===== src/rtl/rast_pkg.sv =====
// Shared rasterizer types: iterator state, subsample decode, box indices.
// Used by smpl_iter (optional dual-lane build: SMPL_ITER_MULTI_EN).
package rast_pkg;

  typedef enum logic {
    WAIT_STATE = 1'b0,
    TEST_STATE = 1'b1
  } smpl_iter_state_t;

  localparam int LL = 0;
  localparam int UR = 1;
  localparam int X  = 0;
  localparam int Y  = 1;

  // Anything that is not a clean one-hot rate falls back to 1 spp.
  function automatic logic [1:0] ss_w_lg2_f(input logic [3:0] ss);
    logic [1:0] r;
    case (ss)
      4'b1000: r = 2'd0;
      4'b0100: r = 2'd1;
      4'b0010: r = 2'd2;
      4'b0001: r = 2'd3;
      default: r = 2'd0;
    endcase
    return r;
  endfunction

endpackage


===== src/rtl/smpl_iter_next.sv =====
// Next lane-A sample in raster order, plus last-sample detect for it.
// MULT is the number of grid steps lane A moves per cycle (1 or 2).
module smpl_iter_next #(
  parameter int SIGFIG = 24,
  parameter int MULT   = 1
) (
  input  logic signed [SIGFIG-1:0] cur_x,
  input  logic signed [SIGFIG-1:0] cur_y,
  input  logic signed [SIGFIG-1:0] step,
  input  logic signed [SIGFIG-1:0] ll_x,
  input  logic signed [SIGFIG-1:0] ur_x,
  input  logic signed [SIGFIG-1:0] ur_y,
  output logic signed [SIGFIG-1:0] nxt_x,
  output logic signed [SIGFIG-1:0] nxt_y,
  output logic                     nxt_last
);

  localparam int SH = (MULT == 2) ? 1 : 0;

  logic signed [SIGFIG-1:0] step_m;
  logic signed [SIGFIG-1:0] cur_adv;
  logic signed [SIGFIG-1:0] nxt_adv;
  logic                     wrap;

  assign step_m  = step <<< SH;
  assign cur_adv = cur_x + step_m;
  assign wrap    = cur_adv > ur_x;
  assign nxt_x   = wrap ? ll_x : cur_adv;
  assign nxt_y   = wrap ? cur_y + step : cur_y;
  assign nxt_adv = nxt_x + step_m;

  // Last when on the top row and no further lane-A step fits.
  assign nxt_last = (nxt_y == ur_y) && (nxt_adv > ur_x);

endmodule


===== src/rtl/smpl_iter.sv =====
// Sample iterator: walks a triangle's bbox grid in raster order.
// Define SMPL_ITER_MULTI_EN for two samples per cycle (lane B).
module smpl_iter
  import rast_pkg::*;
#(
  parameter int SIGFIG = 24,
  parameter int RADIX  = 10,
  parameter int VERTS  = 3,
  parameter int AXIS   = 3,
  parameter int COLORS = 3
) (
  input  logic clk,
  input  logic rst,
  input  logic signed [VERTS-1:0][AXIS-1:0][SIGFIG-1:0] tri_R13S,
  input  logic [COLORS-1:0][SIGFIG-1:0] color_R13U,
  input  logic signed [1:0][1:0][SIGFIG-1:0] box_R13S,
  input  logic validTri_R13H,
  input  logic [3:0] subSample_RnnnnU,
  output logic halt_RnnnnL,
  output logic signed [VERTS-1:0][AXIS-1:0][SIGFIG-1:0] tri_R16S,
  output logic [COLORS-1:0][SIGFIG-1:0] color_R16U,
  output logic signed [1:0][SIGFIG-1:0] sample_R16S,
  output logic validSamp_R16H,
  output logic signed [1:0][SIGFIG-1:0] sample_R16S_B,
  output logic validSamp_R16H_B
);

`ifdef SMPL_ITER_MULTI_EN
  localparam int MULT = 2;
`else
  localparam int MULT = 1;
`endif
  localparam int SH = (MULT == 2) ? 1 : 0;

  typedef logic signed [SIGFIG-1:0] coord_t;

  smpl_iter_state_t state_q, state_d;
  logic halt_q, halt_d;
  logic vld_q, vld_d;
  logic signed [1:0][SIGFIG-1:0] samp_q, samp_d;
  logic signed [VERTS-1:0][AXIS-1:0][SIGFIG-1:0] tri_q, tri_d;
  logic [COLORS-1:0][SIGFIG-1:0] color_q, color_d;
  coord_t llx_q, llx_d;
  coord_t urx_q, urx_d;
  coord_t ury_q, ury_d;
  coord_t step_q, step_d;

  coord_t in_llx, in_lly, in_urx, in_ury;
  coord_t step_in;
  coord_t nxt_x, nxt_y;
  logic   nxt_last;
  logic   acc_last;

  assign in_llx = box_R13S[LL][X];
  assign in_lly = box_R13S[LL][Y];
  assign in_urx = box_R13S[UR][X];
  assign in_ury = box_R13S[UR][Y];

  assign step_in = {{(SIGFIG-1){1'b0}}, 1'b1}
                   << (RADIX - int'(ss_w_lg2_f(subSample_RnnnnU)));

  // Box whose very first emission is already the final one.
  assign acc_last = (in_lly == in_ury)
                 && ((in_llx + (step_in <<< SH)) > in_urx);

  smpl_iter_next #(
    .SIGFIG (SIGFIG),
    .MULT   (MULT)
  ) u_next (
    .cur_x    (coord_t'(samp_q[X])),
    .cur_y    (coord_t'(samp_q[Y])),
    .step     (step_q),
    .ll_x     (llx_q),
    .ur_x     (urx_q),
    .ur_y     (ury_q),
    .nxt_x    (nxt_x),
    .nxt_y    (nxt_y),
    .nxt_last (nxt_last)
  );

`ifdef SMPL_ITER_MULTI_EN
  logic vldb_q, vldb_d;
  logic signed [1:0][SIGFIG-1:0] sampb_q, sampb_d;
  coord_t bx_acc, bx_run;

  assign bx_acc = in_llx + step_in;
  assign bx_run = nxt_x + step_q;
`endif

  always_comb begin
    state_d = state_q;
    halt_d  = halt_q;
    vld_d   = 1'b0;
    samp_d  = samp_q;
    tri_d   = tri_q;
    color_d = color_q;
    llx_d   = llx_q;
    urx_d   = urx_q;
    ury_d   = ury_q;
    step_d  = step_q;
`ifdef SMPL_ITER_MULTI_EN
    vldb_d  = 1'b0;
    sampb_d = sampb_q;
`endif
    unique case (state_q)
      WAIT_STATE: begin
        if (validTri_R13H) begin
          tri_d     = tri_R13S;
          color_d   = color_R13U;
          llx_d     = in_llx;
          urx_d     = in_urx;
          ury_d     = in_ury;
          step_d    = step_in;
          samp_d[X] = in_llx;
          samp_d[Y] = in_lly;
          vld_d     = 1'b1;
          state_d   = acc_last ? WAIT_STATE : TEST_STATE;
          halt_d    = acc_last;
`ifdef SMPL_ITER_MULTI_EN
          sampb_d[X] = bx_acc;
          sampb_d[Y] = in_lly;
          vldb_d     = bx_acc <= in_urx;
`endif
        end
      end
      TEST_STATE: begin
        samp_d[X] = nxt_x;
        samp_d[Y] = nxt_y;
        vld_d     = 1'b1;
        if (nxt_last) begin
          state_d = WAIT_STATE;
          halt_d  = 1'b1;
        end
`ifdef SMPL_ITER_MULTI_EN
        sampb_d[X] = bx_run;
        sampb_d[Y] = nxt_y;
        vldb_d     = bx_run <= urx_q;
`endif
      end
      default: begin
        state_d = WAIT_STATE;
        halt_d  = 1'b1;
      end
    endcase
  end

  always_ff @(posedge clk) begin
    if (rst) begin
      state_q <= WAIT_STATE;
      halt_q  <= 1'b1;
      vld_q   <= 1'b0;
      samp_q  <= '0;
      tri_q   <= '0;
      color_q <= '0;
      llx_q   <= '0;
      urx_q   <= '0;
      ury_q   <= '0;
      step_q  <= '0;
`ifdef SMPL_ITER_MULTI_EN
      vldb_q  <= 1'b0;
      sampb_q <= '0;
`endif
    end else begin
      state_q <= state_d;
      halt_q  <= halt_d;
      vld_q   <= vld_d;
      samp_q  <= samp_d;
      tri_q   <= tri_d;
      color_q <= color_d;
      llx_q   <= llx_d;
      urx_q   <= urx_d;
      ury_q   <= ury_d;
      step_q  <= step_d;
`ifdef SMPL_ITER_MULTI_EN
      vldb_q  <= vldb_d;
      sampb_q <= sampb_d;
`endif
    end
  end

  assign halt_RnnnnL    = halt_q;
  assign validSamp_R16H = vld_q;
  assign sample_R16S    = samp_q;
  assign tri_R16S       = tri_q;
  assign color_R16U     = color_q;

`ifdef SMPL_ITER_MULTI_EN
  assign sample_R16S_B    = sampb_q;
  assign validSamp_R16H_B = vldb_q;
`else
  assign sample_R16S_B    = '0;
  assign validSamp_R16H_B = 1'b0;
`endif

endmodule


===== config.mk =====
export PLATFORM = asap7
export DESIGN_NAME = smpl_iter
export DESIGN_NICKNAME = d
export VERILOG_FILES = /design/src/rtl/rast_pkg.sv /design/src/rtl/smpl_iter_next.sv /design/src/rtl/smpl_iter.sv
export SDC_FILE = /design/constraint.sdc
export NUM_CORES = 1
export LEC_CHECK = 0
export BUFFER_PORTS_ARGS = -buffer_cell BUFx2_ASAP7_75t_R
export CORE_MARGIN = 1.5
export CORE_UTILIZATION = 41
export CORNER = BC
export CTS_CLUSTER_DIAMETER = 8
export DETAILED_ROUTE_END_ITERATION = 10
export HOLD_SLACK_MARGIN = 3.0
export MAX_ROUTING_LAYER = M5
export PLACE_DENSITY = 0.75
export SLEW_MARGIN = 20
export SYNTH_ARGS = -nofsm -noshare
export SYNTH_HDL_FRONTEND = slang
export SYNTH_HIERARCHICAL = 1
export SYNTH_MINIMUM_KEEP_SIZE = 0
export SYNTH_SLANG_ARGS = --single-unit

===== constraint.sdc =====
# times in ps, capacitances in fF
create_clock -name clk -period 1273 [get_ports clk]
set_input_delay 254.6 -clock clk [delete_from_list [all_inputs] [get_ports clk]]
set_output_delay 254.6 -clock clk [all_outputs]
set_load 1 [all_outputs]

==> impl_metrics.ini, run 1 <==
[cts]
cts_sinks = 415
cts_made_buffers = 31
cts_tree = built
cts_resized = 0
path_clk_slew_ps = 15
cts_buffer_depth = 3
cts_max_level = 1
clock_latency_ps = 83
root_buffer = BUFx8
postCtsSetupRepairBufs = 0
ctsHoldBuffers = 0

[global_route]
grt_max_degree = 176
grtUsagem3_pct = 25.2
use_m2_pct = 24.2
grt_usage_pct = 16.4
gr-usage-m4_pct = 7.57
grt_pass1_vias = 29000
grt_pass1_wl_mm = 18.2
grt_overflow = 0
busiest_layer = M3

[power]
power_mw = 2.57
power_density_nw_per_um2 = 5500
ir_worst_vdd_uv = 2250
p_leak_nw = 301

[drt]
vias = 32700
drc = 0
antenna_left = 0
dr.first_iter.drc_count = 904
viasPerCell = 7.71
wirelength_mm = 13.0
drt-pass1-iter-count = 4
wire_per_inst_um = 3.07

[floorplanning]
dieArea_um2 = 1180
die_w_um = 34.3
core_area_um2 = 971
rows = 115
initial_core_util_pct = 41.4
die_h_um = 34.3
pin_count = 778

[cells_and_area]
fillers = 4803
drive_gt1_share_pct = 48.0
area_growth_pct = 16.4
fin_nets = 4326
diodes = 0

[sta]
finClkSkew_ps = 10.6
setup_viol = 0
clock.fmax_mhz = 1180
relSlewSlack_pct = 7.87
hold_viol = 0
fin_crit_ps = 847
setup_tns_ps = 0
rsz0062_at_grt = no
fin_crit_sh_pct = 66.6
worst_pin_slew_ps = 295
slew_viol_final = 0

[yosys]
asyncSetResetFlopFracSynth_pct = 0
yosys_warnings = 33
ys.flop_type = DFFHQNx1
syn_avg_cell_area_um2 = 0.121
synth_cell_types = 54
netlist_instances = 3307
synthesis.area_um2 = 402
yosysSeqAreaShare_pct = 30.1
ys_ff_latch = 415

[critical_path]
critPathMaxStageDelay_ps = 85
end_kind = register
rrSetupSlack_ps = 426
worstPathMaxFanout = 42
worst-setup-path-type = reg2reg
worstPathArrival_ps = 915
slowest_stage = NAND2x2
critical_path_required_ps = 1341
startpoint_type = register

[placement]
hpwlAfterDp_mm = 10.6
port_buffers = 728
routabilityCongestion = 0.747

[status]
status = complete, no violations

[min_path]
worstHoldPathType = reg2reg

[flow_run]
cap_violations = 0
## path summary, 6_finish.rpt
kind	endpoint	startpoint	cells past startpoint
max reg2reg	halt_RnnnnL	step_q[10]	27
min	tri_R16S[51]	tri_R16S[51]	2
max	halt_RnnnnL	step_q[10]	27
min reg2reg	tri_R16S[51]	tri_R16S[51]	2
## synthesized netlist by cell type (3+ instances only)
cell type | n | area share, %
XNOR2x2 | 160 | 6.4
AO21x1 | 81 | 1.8
AOI21x1 | 21 | 0.61
INVx1 | 548 | 6.0
OAI21x1 | 21 | 0.61
AO32x1 | 12 | 0.35
AND4x1 | 39 | 0.99
DFFHQNx1 | 415 | 30
MAJx2 | 72 | 2.4
OA22x2 | 9 | 0.33
BUFx6f | 9 | 0.33
OAI22x1 | 5 | 0.18
AOI221x1 | 5 | 0.25
NOR2x1 | 34 | 0.74
AO211x2 | 20 | 1.2
NAND3x1 | 11 | 0.44
OR4x1 | 30 | 0.76
OA211x2 | 505 | 15
OA21x2 | 52 | 1.3
AO22x1 | 16 | 0.52
AND5x1 | 12 | 0.35
OR3x1 | 65 | 1.4
AO21x2 | 3 | 0.076
BUFx3 | 8 | 0.17
OR5x1 | 15 | 0.44
AO31x2 | 12 | 0.70
XNOR2x1 | 7 | 0.30
OR2x2 | 66 | 1.4
XOR2x2 | 57 | 2.3
OA31x2 | 17 | 0.93
BUFx2 | 245 | 4.4
NAND2x1 | 477 | 10
AOI22x1 | 4 | 0.15
AOI211x1 | 13 | 0.57
FAx1 | 7 | 0.36
AND2x2 | 101 | 2.2
NOR3x1 | 10 | 0.40
AND3x1 | 64 | 1.4
BUFx4f | 10 | 0.29
AO221x1 | 29 | 1.1
## cells by family after synthesis
| family | after synthesis | synth area share [%] |
|---|---|---|
| XOR/XNOR | 225 | 9.02 |
| adder cells (fa/ha/maj) | 79 | 2.71 |
| AO/OA/AOI/OAI | 835 | 25.6 |
| flip-flops | 415 | 30.1 |
| AND/OR/NAND/NOR | 931 | 21.3 |
| buffers and inverters | 821 | 11.2 |
| other | 1 | 0.0109 |
## sequential cells by signal, summed over array words and instances, names as in the netlist, 4 cells and up
register     flops
color_R16U      72
llx_q           24
sample_R16S     48
step_q           4
tri_R16S       216
urx_q           24
ury_q           24
## area by class of cell
cell class / instances / area (µm²) / share of cell area (%)
Clock inverter: 20 / 6.37 / 1.36
Sequential cell: 415 / 121 / 25.9
Timing Repair Buffer: 745 / 55.9 / 12.0
Tie cell: 117 / 5.12 / 1.10
Tap cell: 288 / 8.40 / 1.80
Multi-Input combinational cell: 2070 / 235 / 50.4
Clock buffer: 38 / 11.0 / 2.36
Inverter: 548 / 24.0 / 5.14
## power breakdown
part | total (mW) | switching [mW] | internal [mW]
clock | 0.524 | 0.249 | 0.275
combinational | 1.42 | 0.688 | 0.731
sequential | 0.627 | 0.0451 | 0.582
## critical path: cells and delay by family (launching register included)
kind            cells  cell delay, ps
buf+inv             2              62
xor+xnor            3              99
flops               1              41
compound gates     12             335
simple gates       10             270
## stage by stage
stage               std cells  setup WS (ps)  area [µm²]  utilization (%)  hold slack, ps
floorplan                3423            602         407                -            55.5
global placement         4179            449         449             46.2            56.1
detailed placement       4179            443         449             46.2            56.2
CTS                      4237            438         466             48.0            56.8
global route             4241            407         467             48.1            57.4
finish                   4241            426         467             48.1            56.7
## layer usage
| layer | share of wire, % | vias to the layer above | wire length, µm |
|---|---|---|---|
| M1 | - | 12200 | - |
| M2 | 31 | 17400 | 4070 |
| M3 | 47 | 2446 | 6120 |
| M4 | 15 | 606 | 1970 |
| M5 | 6.6 | 0 | 860 |
| M6 | 0 | 0 | 0 |
| M7 | 0 | - | 0 |
## cell usage in the layout (no fill, tap or decap), drive strengths merged, types with 31 or more instances in the layout
| master | count |
|---|---|
| OR3 | 66 |
| AND3 | 67 |
| OA21 | 52 |
| AO21 | 84 |
| NAND2 | 478 |
| OA211 | 505 |
| OR2 | 66 |
| MAJ | 72 |
| TIELO | 117 |
| AO221 | 31 |
| NOR2 | 34 |
| BUF | 783 |
| XNOR2 | 167 |
| AND4 | 39 |
| XOR2 | 58 |
| INV | 554 |
| DFFHQN | 415 |
| AND2 | 101 |
No activity file was read; power rests on OpenSTA's default activity.
==> inputs of run 2 (changes only) <==
- clock period: 1273 -> 810 ps (I/O delays scaled with it)
==> impl_metrics.ini, run 2 (synthesis results as in run 1) <==
[cells_and_area]
layout_commonest_cell = BUFx2
fin_nets = 4346
seq_area_um2 = 121
diodes = 0
multi_input_area_um2 = 235
area_growth_pct = 16.8
final_cell_mix = BUFx2, INVx1, OA211x2
drive_gt1_share_pct = 48.3
fillers = 4900
largest_reg_flops = 216
fin_area_um2 = 469

[floorplanning]
dieArea_um2 = 1180
die_w_um = 34.3
pin_count = 778
rows = 115
die_h_um = 34.3
core_area_um2 = 971
initial_core_util_pct = 41.4

[cts]
postCtsSetupRepairBufs = 0
cts_max_level = 2
root_buffer = BUFx8
cts_made_buffers = 36
cts_buffer_depth = 3
ctsHoldBuffers = 0
clock_latency_ps = 75
cts_tree = built
cts_resized = 0
path_clk_slew_ps = 15
cts_sinks = 415

[global_route]
grt_pass1_vias = 29000
grt_usage_pct = 16.4
grt_overflow = 0
grt_pass1_wl_mm = 18.2
grt_max_degree = 142

[drt]
dr.first_iter.drc_count = 895
routed.top_layer = M5
drt-pass1-iter-count = 4
drc = 0
vias = 32800
m2Wirelength_mm = 4.08
wire_per_inst_um = 3.05
viasPerCell = 7.69
dr_wl_m3_mm = 6.13
wirelength_mm = 13.0
dr_wl_m4_mm = 1.93
antenna_left = 0

[flow_run]
cap_violations = 0

[placement]
preCtsSetupSlack_ps = 73.8
dpl_cell_area_um2 = 450
port_buffers = 728
routabilityCongestion = 0.797
hpwlAfterDp_mm = 10.6

[critical_path]
startpoint_type = register
rr_worst_depth = 29
r2r-start = step_q[10]
critical_path_required_ps = 871
worstPathMaxFanout = 27
rrSetupSlack_ps = 66
rr_endpoint = halt_RnnnnL
end_kind = register
slowest_stage = DFFHQNx1
critPathMaxStageDelay_ps = 41
worst-setup-path-type = reg2reg
worstPathArrival_ps = 806

[sta]
setup_ws_ps = 65.6
finClkSkew_ps = 8.04
fin_crit_ps = 744
whs_ps = 56.7
setup_viol = 0
hold_viol = 0
worst_pin_slew_ps = 335
clock.fmax_mhz = 1340
relSlewSlack_pct = -4.84
setup_tns_ps = 0
fin_crit_sh_pct = 91.9
rsz0062_at_grt = no
slew_viol_final = 26

[power]
ir_worst_vdd_uv = 2830
p_leak_nw = 303
power_density_nw_per_um2 = 8650
power_mw = 4.06

[status]
status = finished, violations left
violations = slew limit

[min_path]
worstHoldPathType = reg2reg
holdCritStartpoint = ury_q[21]
holdPathStages = 2
hold_path_end = ury_q[21]
## run 2: worst max-delay path by stage
| stage | from | to | slack [ps] | cells past startpoint |
|---|---|---|---|---|
| final | step_q[10] | halt_RnnnnL | 66 | 29 |
| after global routing | step_q[10] | halt_RnnnnL | 51 | 29 |
| after CTS | step_q[10] | halt_RnnnnL | 69 | 29 |
| after detailed placement | step_q[10] | halt_RnnnnL | 74 | 29 |
| after global placement | step_q[10] | halt_RnnnnL | 74 | 29 |
| after floorplan | sample_R16S[10] | halt_RnnnnL | 139 | 29 |
## run 2: metal layers
metal / GRT usage [%] / up-vias
M1: - / 12300
M2: 24.1 / 17500
M3: 25.2 / 2399
M4: 7.45 / 606
M5: 4.81 / 0
M6: - / 0
M7: - / -
## run 2: stage by stage
step,utilization [%],std cells
3_5_place_dp,46.4,4195
5_1_grt,48.3,4263
3_3_place_gp,46.4,4195
2_1_floorplan,-,3423
4_1_cts,48.2,4260
6_report,48.3,4263
## run 2: report_power, final
group	internal (mW)	total (mW)	switching [mW]
Sequential	0.916	0.986	0.0707
Combinational	1.15	2.23	1.08
Clock	0.440	0.842	0.402
## run 2: area by class of cell
| class | instances | area share [%] |
|---|---|---|
| multi-input cells | 2070 | 50.2 |
| flip-flops and latches | 415 | 25.8 |
| repair buffers | 760 | 12.1 |
| inverters | 548 | 5.12 |
| clock buffers | 42 | 2.45 |
| well taps | 288 | 1.79 |
| clock inverters | 23 | 1.39 |
| tie cells | 117 | 1.09 |
## run 2: critical path: cells and delay by family, from the launching register on
kind | cells | cell delay (ps)
AO/OA/AOI/OAI | 15 | 369
XOR/XNOR | 1 | 29
AND/OR/NAND/NOR | 9 | 194
buffers and inverters | 4 | 82
flip-flops | 1 | 41
